`config.mk`:
```
export PLATFORM = ihp-sg13g2
export DESIGN_NAME = snake_dir_ctrl_flat
export DESIGN_NICKNAME = d
export VERILOG_FILES = /design/src/rtl/snake_dir_ctrl_pkg.sv /design/src/rtl/snake_dir_ctrl_if.sv /design/src/rtl/snake_dir_ctrl_dir_fifo.sv /design/src/rtl/snake_dir_ctrl.sv /design/src/flat_wrapper.sv
export SDC_FILE = /design/constraint.sdc
export NUM_CORES = 1
export LEC_CHECK = 0
export ABC_AREA = 1
export BUFFER_PORTS_ARGS = -buffer_cell sg13g2_buf_2
export CAP_MARGIN = 15
export CORE_AREA = 30 30 93 96
export DETAILED_ROUTE_END_ITERATION = 8
export DIE_AREA = 0 0 123 126
export REMOVE_ABC_BUFFERS = 1
export SYNTH_ARGS = -nofsm -noshare
export SYNTH_HDL_FRONTEND = slang
export SYNTH_SLANG_ARGS = --single-unit
```
`constraint.sdc`:
```
create_clock -name clk -period 1.1 [get_ports clk]
set_input_delay 0.22 -clock clk [delete_from_list [all_inputs] [get_ports clk]]
set_output_delay 0.22 -clock clk [all_outputs]
set_load 0.02 [all_outputs]
```
`src/rtl/snake_dir_ctrl_pkg.sv`:
```
// Shared definitions for the snake heading controller: direction codes,
// widths, the decoded button request record and the reversal helper.
package snake_dir_ctrl_pkg;

    localparam int DIR_W = 2;
    localparam int CNT_W = 3;

    localparam logic [DIR_W-1:0] DIR_UP    = 2'b00;
    localparam logic [DIR_W-1:0] DIR_RIGHT = 2'b01;
    localparam logic [DIR_W-1:0] DIR_DOWN  = 2'b10;
    localparam logic [DIR_W-1:0] DIR_LEFT  = 2'b11;

    // Result of the fixed-priority button arbiter for one cycle.
    typedef struct packed {
        logic             valid;   // at least one button pulsed
        logic [DIR_W-1:0] dir;     // winning direction
        logic             others;  // a lower-priority button was also pulsed
    } req_t;

    // Heading that would turn the snake back onto itself.
    function automatic logic [DIR_W-1:0] opposite(input logic [DIR_W-1:0] d);
        return d ^ 2'b10;
    endfunction

endpackage

```
`src/rtl/snake_dir_ctrl_if.sv`:
```
// Button/strobe inputs and heading/status outputs of the heading controller.
interface snake_dir_ctrl_if;
    import snake_dir_ctrl_pkg::*;

    logic             restart;
    logic             enable;
    logic             btn_up;
    logic             btn_right;
    logic             btn_down;
    logic             btn_left;
    logic             step_tick;
    logic [DIR_W-1:0] dir;
    logic             turn_applied;
    logic             req_rejected;
    logic             req_dropped;
    logic [CNT_W-1:0] queue_count;

    modport master (
        output restart, enable, btn_up, btn_right, btn_down, btn_left, step_tick,
        input  dir, turn_applied, req_rejected, req_dropped, queue_count
    );

    modport slave (
        input  restart, enable, btn_up, btn_right, btn_down, btn_left, step_tick,
        output dir, turn_applied, req_rejected, req_dropped, queue_count
    );

endinterface

```
`src/rtl/snake_dir_ctrl_dir_fifo.sv`:
```
// Small queue of pending 2-bit headings. Entry 0 is always the head; a pop
// shifts everything down one slot. Push and pop may coincide, including
// when full, in which case the count is unchanged.
module dir_fifo
    import snake_dir_ctrl_pkg::*;
#(
    parameter int DEPTH = 2
) (
    input  logic             clk,
    input  logic             rst,
    input  logic             i_flush,
    input  logic             i_push,
    input  logic             i_pop,
    input  logic [DIR_W-1:0] i_din,
    output logic [DIR_W-1:0] o_head,
    output logic [DIR_W-1:0] o_tail,
    output logic [CNT_W-1:0] o_count,
    output logic             o_full,
    output logic             o_empty
);

    logic [DEPTH*DIR_W-1:0] r_mem;
    logic [CNT_W-1:0]       r_count;

    logic                   w_do_push;
    logic                   w_do_pop;
    logic [DEPTH*DIR_W-1:0] w_shifted;
    logic [DEPTH*DIR_W-1:0] w_mem_nxt;
    logic [CNT_W-1:0]       w_wr_idx;
    logic [CNT_W-1:0]       w_count_nxt;

    assign o_empty   = (r_count == '0);
    assign o_full    = (r_count == CNT_W'(DEPTH));
    assign o_count   = r_count;
    assign o_head    = r_mem[DIR_W-1:0];
    assign w_do_pop  = i_pop && !o_empty;
    assign w_do_push = i_push && (!o_full || w_do_pop);

    // Select the newest entry (slot count-1); slot 0 when empty is a don't-care.
    always_comb begin
        // NOTE: every always_comb output gets a default first so no path leaves it unassigned (no latch).
        o_tail = r_mem[DIR_W-1:0];
        for (int i = 1; i < DEPTH; i++) begin
            if (r_count == CNT_W'(i + 1)) begin
                o_tail = r_mem[i*DIR_W +: DIR_W];
            end
        end
    end

    // Next storage image: shift on pop, then drop the new entry just past the survivors.
    always_comb begin
        w_shifted = w_do_pop ? (r_mem >> DIR_W) : r_mem;
        w_wr_idx  = w_do_pop ? (r_count - CNT_W'(1)) : r_count;
        w_mem_nxt = w_shifted;
        for (int i = 0; i < DEPTH; i++) begin
            if (w_do_push && (w_wr_idx == CNT_W'(i))) begin
                w_mem_nxt[i*DIR_W +: DIR_W] = i_din;
            end
        end
    end

    // Occupancy bookkeeping.
    always_comb begin
        w_count_nxt = r_count;
        case ({w_do_push, w_do_pop})
            2'b10:   w_count_nxt = r_count + CNT_W'(1);
            2'b01:   w_count_nxt = r_count - CNT_W'(1);
            default: w_count_nxt = r_count;
        endcase
    end

    // Occupancy register; flush and reset both empty the queue.
    always_ff @(posedge clk) begin
        // NOTE: sequential state uses non-blocking assignments so every register samples pre-edge values.
        if (rst || i_flush) begin
            r_count <= '0;
        end else begin
            r_count <= w_count_nxt;
        end
    end

    // Entry storage.
    always_ff @(posedge clk) begin
        // NOTE: storage is not reset; the count alone defines which slots hold valid entries.
        r_mem <= w_mem_nxt;
    end

endmodule

```
`src/rtl/snake_dir_ctrl.sv`:
```
// Turns debounced button pulses into the snake's registered heading.
// Requests are arbitrated (up > right > down > left), validated against the
// newest pending heading, queued, and applied one per game step.
module snake_dir_ctrl
    import snake_dir_ctrl_pkg::*;
#(
    parameter int               QUEUE_DEPTH = 2,
    parameter logic [DIR_W-1:0] RESET_DIR   = 2'b01
) (
    input  logic             clk,
    input  logic             rst,
    snake_dir_ctrl_if.slave  bus
);

    logic [DIR_W-1:0] r_dir;
    logic             r_turn_applied;
    logic             r_req_rejected;
    logic             r_req_dropped;

    req_t             w_req;
    logic [DIR_W-1:0] w_head;
    logic [DIR_W-1:0] w_tail;
    logic [CNT_W-1:0] w_count;
    logic             w_full;
    logic             w_empty;
    logic [DIR_W-1:0] w_ref;
    logic             w_bad_turn;
    logic             w_accept;
    logic             w_pop;
    logic             w_pop_eff;
    logic             w_room;
    logic             w_push;
    logic             w_rej_nxt;
    logic             w_drop_nxt;

    // Fixed-priority arbiter: only the highest-priority pulse is evaluated.
    always_comb begin
        w_req = '0;
        if (bus.btn_up) begin
            w_req.valid  = 1'b1;
            w_req.dir    = DIR_UP;
            w_req.others = bus.btn_right | bus.btn_down | bus.btn_left;
        end else if (bus.btn_right) begin
            w_req.valid  = 1'b1;
            w_req.dir    = DIR_RIGHT;
            w_req.others = bus.btn_down | bus.btn_left;
        end else if (bus.btn_down) begin
            w_req.valid  = 1'b1;
            w_req.dir    = DIR_DOWN;
            w_req.others = bus.btn_left;
        end else if (bus.btn_left) begin
            w_req.valid  = 1'b1;
            w_req.dir    = DIR_LEFT;
        end
    end

    // Validate against the heading the snake will have when this turn is applied.
    assign w_ref      = w_empty ? r_dir : w_tail;
    assign w_bad_turn = (w_req.dir == w_ref) || (w_req.dir == opposite(w_ref));
    assign w_accept   = bus.enable && w_req.valid && !w_bad_turn;

    // A same-edge pop frees a slot, so a full queue can still take the push.
    assign w_pop      = bus.enable && bus.step_tick;
    assign w_pop_eff  = w_pop && !w_empty;
    assign w_room     = !w_full || w_pop_eff;
    assign w_push     = w_accept && w_room;
    assign w_rej_nxt  = bus.enable && w_req.valid && w_bad_turn;
    assign w_drop_nxt = bus.enable && (w_req.others || (w_accept && !w_room));

    dir_fifo #(
        .DEPTH   (QUEUE_DEPTH)
    ) u_fifo (
        .clk     (clk),
        .rst     (rst),
        .i_flush (bus.restart),
        .i_push  (w_push),
        .i_pop   (w_pop),
        .i_din   (w_req.dir),
        .o_head  (w_head),
        .o_tail  (w_tail),
        .o_count (w_count),
        .o_full  (w_full),
        .o_empty (w_empty)
    );

    // Heading register and one-cycle status pulses.
    always_ff @(posedge clk) begin
        if (rst || bus.restart) begin
            r_dir          <= RESET_DIR;
            r_turn_applied <= 1'b0;
            r_req_rejected <= 1'b0;
            r_req_dropped  <= 1'b0;
        end else begin
            if (w_pop_eff) begin
                r_dir <= w_head;
            end
            r_turn_applied <= w_pop_eff;
            r_req_rejected <= w_rej_nxt;
            r_req_dropped  <= w_drop_nxt;
        end
    end

    assign bus.dir          = r_dir;
    assign bus.turn_applied = r_turn_applied;
    assign bus.req_rejected = r_req_rejected;
    assign bus.req_dropped  = r_req_dropped;
    assign bus.queue_count  = w_count;

endmodule

```
`src/flat_wrapper.sv`:
```
// flat-port wrapper written by rule: the top's interface ports become plain ports
module snake_dir_ctrl_flat import snake_dir_ctrl_pkg::*;
#(
    parameter int               QUEUE_DEPTH = 2,
    parameter logic [DIR_W-1:0] RESET_DIR   = 2'b01
)
  (clk, rst, bus_restart, bus_enable, bus_btn_up, bus_btn_right, bus_btn_down, bus_btn_left, bus_step_tick, bus_dir, bus_turn_applied, bus_req_rejected, bus_req_dropped, bus_queue_count);
  snake_dir_ctrl_if bus_i ();
  input  logic clk;
  input  logic rst;
  input wire logic [$bits(bus_i.restart)-1:0] bus_restart;
  input wire logic [$bits(bus_i.enable)-1:0] bus_enable;
  input wire logic [$bits(bus_i.btn_up)-1:0] bus_btn_up;
  input wire logic [$bits(bus_i.btn_right)-1:0] bus_btn_right;
  input wire logic [$bits(bus_i.btn_down)-1:0] bus_btn_down;
  input wire logic [$bits(bus_i.btn_left)-1:0] bus_btn_left;
  input wire logic [$bits(bus_i.step_tick)-1:0] bus_step_tick;
  output wire logic [$bits(bus_i.dir)-1:0] bus_dir;
  output wire logic [$bits(bus_i.turn_applied)-1:0] bus_turn_applied;
  output wire logic [$bits(bus_i.req_rejected)-1:0] bus_req_rejected;
  output wire logic [$bits(bus_i.req_dropped)-1:0] bus_req_dropped;
  output wire logic [$bits(bus_i.queue_count)-1:0] bus_queue_count;
  assign bus_i.restart = bus_restart;
  assign bus_i.enable = bus_enable;
  assign bus_i.btn_up = bus_btn_up;
  assign bus_i.btn_right = bus_btn_right;
  assign bus_i.btn_down = bus_btn_down;
  assign bus_i.btn_left = bus_btn_left;
  assign bus_i.step_tick = bus_step_tick;
  assign bus_dir = bus_i.dir;
  assign bus_turn_applied = bus_i.turn_applied;
  assign bus_req_rejected = bus_i.req_rejected;
  assign bus_req_dropped = bus_i.req_dropped;
  assign bus_queue_count = bus_i.queue_count;
  snake_dir_ctrl #(.QUEUE_DEPTH(QUEUE_DEPTH), .RESET_DIR(RESET_DIR)) u_core (.clk(clk), .rst(rst), .bus(bus_i));
endmodule
```
==> results.yml, run 1 <==
routing:
  via_per_inst: 4.76
  routedWlPerCell_um: 18.5
  vias: 800
  first_iter_violations: 36
  drc: 0
  drtPass1Iterations: 4
  wl_um: 3110
  ant_nets: 0
global_routing:
  grt_pass1_wl_um: 4740
  antenna_found_initial: 0
  grt_max_degree: 7
  grtUsageTotal: 0.0274
  grt_pass1_vias: 769
  grt_remaining_overflow: 0
sta:
  skew_ps: 9.47
  slew-limit-headroom: 0.917
  final_hold_viol_count: 0
  rsz0062_at_grt: "yes"
  setup-violations-final: 8
  fin_tns_setup_ps: -1290
  drv_fanout: 0
  final_max_slew_viol_count: 0
  fin_crit_sh: 1.17
  worst_slack_ps: -182
  tightest_slew_ps: 209
  finalCriticalPeriod_ps: 1280
  max_freq_ghz: 0.780
yosys:
  syn-cell-area_mm2: 0.00133
  synth.distinct_cells: 18
  ys_seq_elements: 12
  ys_seq_area_frac: 0.441
  syn_avg_cell_area_um2: 12.8
  yosysTopAreaCell: "dfrbpq_1"
  synth_area_leaders: "dfrbpq_1 44%, nand2_1 12%, nor2_1 8.7%, inv_1 6.1%, nand3_1 6.1%"
  synth_ff_type: "dfrbpq_1"
  synth_warnings: 1
  yosysMostFrequentCell: "nand2_1"
  synth_commonest_cells: "22 x nand2_1, 16 x nor2_1, 15 x inv_1"
  synthCells: 104
  synth_top_area_share: 0.441
die:
  tap_cells: 0
  core_mm2: 0.00401
  die_w_um: 123
  start_util: 0.332
  rows: 17
  fp.dieH_um: 126
  die_area_mm2: 0.0155
  ios: 17
outcome:
  status: "finished with violations"
  violations: "setup timing"
layout:
  antenna_cells: 0
  areaGrowthSynthToFinish_pct: 41.1
  fin_nets: 179
  drive_gt1_frac: 0.238
  fin_util: 0.469
  fin_area_mm2: 0.00188
power:
  switchingPower_w: 0.000210
  p_clk_frac: 0.153
  p_leak_nw: 140
  total_power_w: 0.000979
  power_frac_comb: 0.186
  sw_frac_of_total: 0.215
  vdd_drop_max_mv: 3.81
  p_seq_frac: 0.661
  power_density_mw_per_mm2: 521
  p_int_w: 0.000769
clock_tree:
  htreeDepth: 1
  cts_tree: "built"
  hold_buffers: 0
  cts_made_buffers: 3
  insertion_delay_ps: 180
  cts_sinks: 12
  cts-root-buf: "buf_2"
  path_clk_slew_ps: 80
  clockBufferDepth: 2
worst_hold_path:
  min_path_type: "input port to flip-flop"
placement:
  portBuffers: 16
  place_hpwl_um: 2440
  placed_area_mm2: 0.00177
  place.gp.congestion: 0.488
  pre_cts_ws_ps: -175
setup_path:
  required_ps: 1160
  arrival_ps: 1340
  path_max_fanout: 4
  crit_type: "flip-flop to flip-flop"
  end_kind: "flip-flop"
  startpoint_type: "flip-flop"
run:
  maxCapViolCount: 0
[path summary, 6_finish.rpt]
path                                                             from  slack, ps  depth (start not counted)                                end
worst min register to register       u_core.u_fifo.r_mem[1]$_DFFE_PP_        300                          2     u_core.bus.dir[1]$_SDFFE_PP0P_
worst max-delay path            u_core.u_fifo.o_count[2]$_SDFFE_PP0P_       -180                         11   u_core.u_fifo.r_mem[0]$_DFFE_PP_
worst min-delay path                                       bus_enable        270                          4  u_core.bus.req_dropped$_SDFF_PP0_
worst max register to register  u_core.u_fifo.o_count[2]$_SDFFE_PP0P_       -180                         11   u_core.u_fifo.r_mem[0]$_DFFE_PP_
[final cells by class]
class,instances,area (um^2)
fillers,253,2130
flip-flops and latches,12,591
repair buffers,50,401
multi-input cells,76,691
inverters,15,81.6
tie cells,12,87.1
clock buffers,3,27.2
[cells by family (layout without fill, tap and decap cells)]
logic type             count (synthesis)  count (layout)  share of synthesized area
AND/OR/NAND/NOR                       59              59                      0.361
AO/OA/AOI/OAI                         16              16                      0.120
buffers and inverters                 15              68                     0.0613
flip-flops                            12              12                      0.441
other                                  1              12                    0.00545
XOR/XNOR                               1               1                     0.0109
[per-stage QoR]
step | hold slack (ps) | std cells
finish | 271 | 168
CTS | 272 | 168
detailed placement | 287 | 160
floorplan | 265 | 115
global route | 287 | 168
global placement | 282 | 160
[cell usage in the layout (no fill, tap or decap)]
cell      Yosys  final
nand2b_2      1      1
a221oi_1      1      1
nor3_2        0      1
nor2b_2       1      2
inv_1        15     15
nor2_2        2      3
nor2_1       16     15
buf_1         0     29
tiehi         1     12
nor3_1        5      4
a21oi_2       1      3
dfrbpq_1     12     10
o21ai_1       6      6
nor2b_1       2      1
xnor2_1       1      1
a21oi_1       7      5
dfrbpq_2      0      2
nand3_1       9      9
nand2_2       1      4
a21o_1        1      1
buf_2         0     24
nand2_1      22     19
[power groups by stage]
stage | Sequential (W) | Clock (W) | Combinational (W)
after global placement | 0.000659 | 0 | 0.000153
after global routing | 0.000649 | 0.000168 | 0.000204
after CTS | 0.000647 | 0.000156 | 0.000170
after floorplan | 0.000662 | 0 | 0.0000827
after detailed placement | 0.000659 | 0 | 0.000158
final | 0.000647 | 0.000149 | 0.000182
[repair_timing]
action	in CTS	in global routing
resized for setup	5	10
setup endpoints to repair	8	8
setup buffers	5	0
gates cloned	0	0
pin swaps	10	5
endpoints found under the hold margin	0	0
[state kept, by name (all words and copies together) (netlist names)]
name / cells
u_core.u_fifo.r_mem: 4
u_core.u_fifo.o_count: 3
u_core.bus.dir: 2
u_core.bus.req_dropped: 1
u_core.bus.req_rejected: 1
u_core.bus.turn_applied: 1
[routing by layer]
| metal | wire length [um] | vias to the layer above | global-route usage |
|---|---|---|---|
| Metal1 | - | 461 | - |
| Metal2 | 1970 | 317 | 0.0792 |
| Metal3 | 1060 | 22 | 0.0360 |
| Metal4 | 79 | 0 | 0 |
| Metal5 | 0 | - | 0 |
[worst max-delay path, stage by stage, from the launching register on]
cell and delay, ps:
dfrbpq_2 220, nor2_2 80, nand3_1 150, nand3_1 90, nand3_1 130, buf_1 110
nor2b_2 80, nand2_2 80, nor2_2 80, nor2_1 40, nor2_1 70, nand2_1 50
Power figures use the tool's default switching activity.
==> run 2: changes to the inputs <==
--- a/config.mk
+++ b/config.mk
@@ -11,7 +11,9 @@
 export CORE_AREA = 30 30 93 96
 export DETAILED_ROUTE_END_ITERATION = 8
 export DIE_AREA = 0 0 123 126
+export PLACE_DENSITY_LB_ADDON = 0.2
 export REMOVE_ABC_BUFFERS = 1
+export SLEW_MARGIN = 25
 export SYNTH_ARGS = -nofsm -noshare
 export SYNTH_HDL_FRONTEND = slang
 export SYNTH_SLANG_ARGS = --single-unit
==> run 2 against run 1 <==
Net effect: the run still ends with setup timing unresolved; worst hold slack worse by 2.0 ps; first-iteration DRC count down 69%; clock power down 6%; fmax up 7.6%; utilization down 0.81 points; wire length down 8.1%; clock-buffer cell count unchanged; die area unchanged; flip-flop and latch count unchanged; setup slack better by 91 ps; final area down 1.7%.
==> results.yml, run 2 (same netlist as run 1, synthesis figures left out) <==
outcome:
  status: "finished with violations"
  violations: "setup timing"
sta:
  rsz0062_at_grt: "yes"
  finalCriticalPeriod_ps: 1190
  slew-limit-headroom: 0.922
  final_max_slew_viol_count: 0
  final_hold_viol_count: 0
  fin_crit_sh: 1.08
  worst_slack_ps: -91.3
  max_freq_ghz: 0.839
  setup-violations-final: 7
  drv_fanout: 0
  skew_ps: 0.211
  fin_tns_setup_ps: -468
  tightest_slew_ps: 196
die:
  tap_cells: 0
  start_util: 0.332
  core_mm2: 0.00401
  fp.dieH_um: 126
  die_area_mm2: 0.0155
  die_w_um: 123
  ios: 17
  rows: 17
clock_tree:
  path_clk_slew_ps: 70
  hold_buffers: 0
  cts-root-buf: "buf_2"
  insertion_delay_ps: 160
  clockBufferDepth: 2
  cts_made_buffers: 3
  htreeDepth: 1
  cts_tree: "built"
  cts_sinks: 12
layout:
  layout_common_cells: "32 x buf_1, 20 x nand2_1, 19 x buf_2"
  largest_reg_flops: 4
  drive_gt1_frac: 0.199
  layout_commonest_cell: "buf_1"
  multiInputGateArea_um2: 682
  areaGrowthSynthToFinish_pct: 38.7
  largest-register: "u_core.u_fifo.r_mem"
  final-seq-area_um2: 591
  stdcell_count: 166
  fillers: 273
  antenna_cells: 0
  fin_nets: 177
run:
  maxCapViolCount: 0
setup_path:
  crit_family: "simple AND/OR/NAND/NOR gates"
  startpoint_type: "flip-flop"
  crit_type: "flip-flop to flip-flop"
  path_max_fanout: 4
  cp_cell_sequence: "nor2_2, nand2_2, nand2_2, nand2_1, nand2b_2, nand3_1, buf_1, nor3_2, buf_1, a21oi_2, a21oi_1"
  required_ps: 1140
  arrival_ps: 1230
  end_kind: "flip-flop"
  crit_slowest_cell: "dfrbpq_2"
  critical_path.max_stage_delay_ps: 210
  path_buf_inv: 2
power:
  p_clk_frac: 0.147
  vdd_drop_max_mv: 3.56
  p_leak_nw: 137
  p_int_w: 0.000763
  p_seq_frac: 0.678
  sw_frac_of_total: 0.200
  switchingPower_w: 0.000191
  power_frac_comb: 0.174
  power_density_mw_per_mm2: 516
placement:
  dp.cells: 162
  portBuffers: 16
  place_hpwl_um: 2470
  place.gp.congestion: 0.488
routing:
  drc: 0
  drtPass1Iterations: 3
  first_iter_violations: 11
  vias: 742
  wl_um: 2860
  via_per_inst: 4.47
  routedWlPerCell_um: 17.2
  ant_nets: 0
global_routing:
  grtUsageTotal: 0.0264
  antenna_found_initial: 0
  grt_max_degree: 7
  grt_pass1_wl_um: 4560
  grt_pass1_vias: 790
  grt_remaining_overflow: 0
worst_hold_path:
  min_path_type: "input port to flip-flop"
run 2: what timing repair did:
action / in CTS / in global routing
gates resized for setup: 4 / 4
pin swaps: 1 / 4
setup buffers: 1 / 0
setup endpoints to repair: 7 / 8
run 2: through the flow:
| stage | power [W] | area [um^2] | hold WS (ps) | util | setup slack, ps |
|---|---|---|---|---|---|
| CTS | 0.000965 | 1830 | 260 | 0.457 | -112 |
| detailed placement | 0.000818 | 1780 | 280 | 0.444 | -150 |
| finish | 0.000954 | 1850 | 269 | 0.461 | -91.3 |
| floorplan | 0.000745 | 1410 | 265 | - | -84.0 |
| global route | 0.00100 | 1850 | 275 | 0.461 | -229 |
| global placement | 0.000813 | 1780 | 279 | 0.444 | -119 |
run 2: area by class of cell:
type,instances,area share
clock buffer,3,0.0147
timing repair buffer,48,0.204
sequential,12,0.320
multi-input combinational,76,0.369
inverter,15,0.0442
tie,12,0.0472
run 2: path summary, 6_finish.rpt:
kind	endpoint	from	cells after the start	slack, ps
worst max-delay path	u_core.u_fifo.o_count[1]$_SDFFE_PP0P_	u_core.u_fifo.o_count[0]$_SDFFE_PP0P_	11	-90
worst min-delay path	u_core.bus.dir[1]$_SDFFE_PP0P_	bus_restart	4	270
worst max register to register	u_core.u_fifo.o_count[1]$_SDFFE_PP0P_	u_core.u_fifo.o_count[0]$_SDFFE_PP0P_	11	-90
worst min register to register	u_core.bus.dir[1]$_SDFFE_PP0P_	u_core.u_fifo.r_mem[1]$_DFFE_PP_	2	290
run 2: layer usage:
layer,track usage,wire [um],up-vias
Metal3,0.0392,1070,4
Metal5,0,0,-
Metal2,0.0702,1750,282
Metal1,-,-,456
Metal4,0,43,0
run 2: tightest hold or removal path, delay by kind of cell:
family / cells / cell delay (ps)
AOI/OAI and AO/OA: 2 / 80
and+or+nand+nor: 1 / 60
buffers and inverters: 1 / 50
run 2: power by group through the flow:
stage / sequential, W / clock [W] / combinational [W]
after CTS: 0.000645 / 0.000155 / 0.000165
final: 0.000647 / 0.000140 / 0.000166
after global routing: 0.000649 / 0.000165 / 0.000191
after floorplan: 0.000662 / 0 / 0.0000827
after detailed placement: 0.000658 / 0 / 0.000159
after global placement: 0.000658 / 0 / 0.000155
==> run 3: changes to the inputs <==
--- a/config.mk
+++ b/config.mk
@@ -8,12 +8,13 @@
 export ABC_AREA = 1
 export BUFFER_PORTS_ARGS = -buffer_cell sg13g2_buf_2
 export CAP_MARGIN = 15
-export CORE_AREA = 30 30 93 96
+export CORE_AREA = 18 18 81 84
 export DETAILED_ROUTE_END_ITERATION = 8
-export DIE_AREA = 0 0 123 126
+export DIE_AREA = 0 0 99 102
 export PLACE_DENSITY_LB_ADDON = 0.2
 export REMOVE_ABC_BUFFERS = 1
 export SLEW_MARGIN = 25
 export SYNTH_ARGS = -nofsm -noshare
 export SYNTH_HDL_FRONTEND = slang
+export SYNTH_HIERARCHICAL = 1
 export SYNTH_SLANG_ARGS = --single-unit
==> run 3 against run 2 <==
Net effect: the run still ends with setup timing unresolved; flip-flop and latch count is the same; fmax shrank 16%; critical path depth grew 6; wire length grew 0.32%; register-to-register slack lost 220 ps; area after synthesis grew 9.8%; sequential share of layout area shrank 3.8 points; clock power is essentially flat.
==> results.yml, run 3 <==
sta:
  drv_fanout: 0
  worst_slack_ps: -315
  slew-limit-headroom: 0.915
  rsz0062_at_grt: "yes"
  final_hold_viol_count: 0
  finalCriticalPeriod_ps: 1410
  max_freq_ghz: 0.707
  final_max_slew_viol_count: 0
  fin_crit_sh: 1.29
  skew_ps: 0.547
  setup-violations-final: 9
  timing.hold.ws_ps: 272
  tightest_slew_ps: 214
layout:
  largest_reg_flops: 4
  layout_common_cells: "34 x buf_1, 26 x buf_2, 20 x inv_1"
  largest-register: "u_core/u_fifo/r_mem"
  fin_area_mm2: 0.00210
  fillers: 262
  layout_commonest_cell: "buf_1"
  areaGrowthSynthToFinish_pct: 43.4
  multiInputGateArea_um2: 760
  fin_nets: 202
  final-seq-area_um2: 591
  stdcell_count: 191
  drive_gt1_frac: 0.304
  antenna_cells: 0
clock_tree:
  cts_tree: "built"
  cts_made_buffers: 3
  clockBufferDepth: 2
  htreeDepth: 1
  insertion_delay_ps: 170
  cts_sinks: 12
  cts-root-buf: "buf_2"
  path_clk_slew_ps: 70
die:
  die_w_um: 99
  die_area_mm2: 0.0101
  rows: 17
  start_util: 0.365
  fp.dieH_um: 102
  ios: 17
  core_mm2: 0.00401
  tap_cells: 0
setup_path:
  crit_path_end: "u_core/u_fifo/o_count[0]$_SDFFE_PP0P_"
  r2r_setup_slack_ps: -310
  worst-path-stages: 17
  critical_path.max_stage_delay_ps: 220
  end_kind: "flip-flop"
  path_buf_inv: 5
  crit_type: "flip-flop to flip-flop"
  startpoint_type: "flip-flop"
  cp_cell_sequence: "inv_4, nor3_2, buf_2, a21oi_2, inv_2, o21ai_1, inv_1, nand2_2, nand2_2, nand2_2, nor2_2, nand2_2, buf_2, nor2_2, nor2_2, xnor2_1, nor2b_1"
  crit_start: "u_core/u_fifo/o_count[1]$_SDFFE_PP0P_"
  required_ps: 1150
  crit_slowest_cell: "dfrbpq_2"
  r2r_cells: 17
  r2r_end: "u_core/u_fifo/o_count[0]$_SDFFE_PP0P_"
  r2r-start: "u_core/u_fifo/o_count[1]$_SDFFE_PP0P_"
  arrival_ps: 1470
  crit_family: "simple AND/OR/NAND/NOR gates"
  path_common_cell: "nand2_2"
  path_max_fanout: 3
run:
  maxCapViolCount: 0
power:
  power_density_mw_per_mm2: 475
  vdd_drop_max_mv: 2.52
  p_leak_nw: 125
  total_power_w: 0.000996
outcome:
  violations: "setup timing"
  status: "finished with violations"
routing:
  wl_metal2_um: 1740
  vias: 867
  routed-wl-metal4_um: 55
  wl_um: 2860
  drtPass1Iterations: 4
  ant_nets: 0
  via_per_inst: 4.54
  routedWlPerCell_um: 15.0
  first_iter_violations: 31
  drc: 0
  wl_metal3_um: 1070
global_routing:
  grt_remaining_overflow: 0
  grt_pass1_vias: 841
  grt_pass1_wl_um: 4810
  antenna_found_initial: 0
  grt_max_degree: 7
  grtUsageTotal: 0.0423
placement:
  place_hpwl_um: 2370
  portBuffers: 16
  dp.cells: 178
  place.gp.congestion: 0.453
  placed_area_mm2: 0.00190
yosys:
  syn-cell-area_mm2: 0.00146
  synth_warnings: 5
  synthCells: 122
  syn_avg_cell_area_um2: 12.0
worst_hold_path:
  min_path_type: "input port to flip-flop"
  min-delay-start: "bus_restart"
  holdPathStages: 3
-- run 3: cell type report --
class	instances	share of cell area
tie	12	0.0415
sequential	12	0.282
timing repair buffer	58	0.228
inverter	25	0.0727
multi-input combinational	81	0.362
clock buffer	3	0.0130
-- run 3: worst min-delay path by stage --
stage	endpoint	slack [ps]
2_1_floorplan	u_core/bus.dir[1]$_SDFFE_PP0P_	270
3_3_place_gp	u_core/bus.dir[1]$_SDFFE_PP0P_	280
3_5_place_dp	u_core/bus.dir[1]$_SDFFE_PP0P_	300
4_1_cts	u_core/u_fifo/o_count[1]$_SDFFE_PP0P_	270
5_1_grt	u_core/bus.req_dropped$_SDFF_PP0_	270
6_report	u_core/u_fifo/o_count[0]$_SDFFE_PP0P_	270
-- run 3: what timing repair did --
action                     CTS  global route
setup buffers                4             7
pin swaps                   11            15
hold buffers                 0             0
gates resized for setup     15            12
setup endpoints to repair    8            10
-- run 3: power by group --
| part | switching [W] | internal, W |
|---|---|---|
| sequential | 0.0000133 | 0.000634 |
| clock | 0.0000862 | 0.0000547 |
| combinational | 0.000116 | 0.0000916 |
| total | 0.000216 | 0.000780 |
-- run 3: metrics by stage --
| stage | TNS [ps] | utilization | worst slack, ps |
|---|---|---|---|
| 2_1_floorplan | -2930 | - | -476 |
| 3_3_place_gp | -1830 | 0.474 | -279 |
| 3_5_place_dp | -2290 | 0.474 | -344 |
| 4_1_cts | -1810 | 0.504 | -291 |
| 5_1_grt | -2970 | 0.523 | -421 |
| 6_report | -2100 | 0.523 | -315 |
-- run 3: layer usage --
layer | vias to the layer above | part of all wire | GRT usage
Metal2 | 347 | 0.61 | 0.118
Metal3 | 13 | 0.37 | 0.0576
Metal4 | 0 | 0.019 | 0
Metal5 | - | 0 | 0
Metal1 | 507 | - | -
-- run 3: tightest hold or removal path, delay by kind of cell --
kind,cells,cell delay (ps)
buffers and inverters,1,60
and+or+nand+nor,2,140
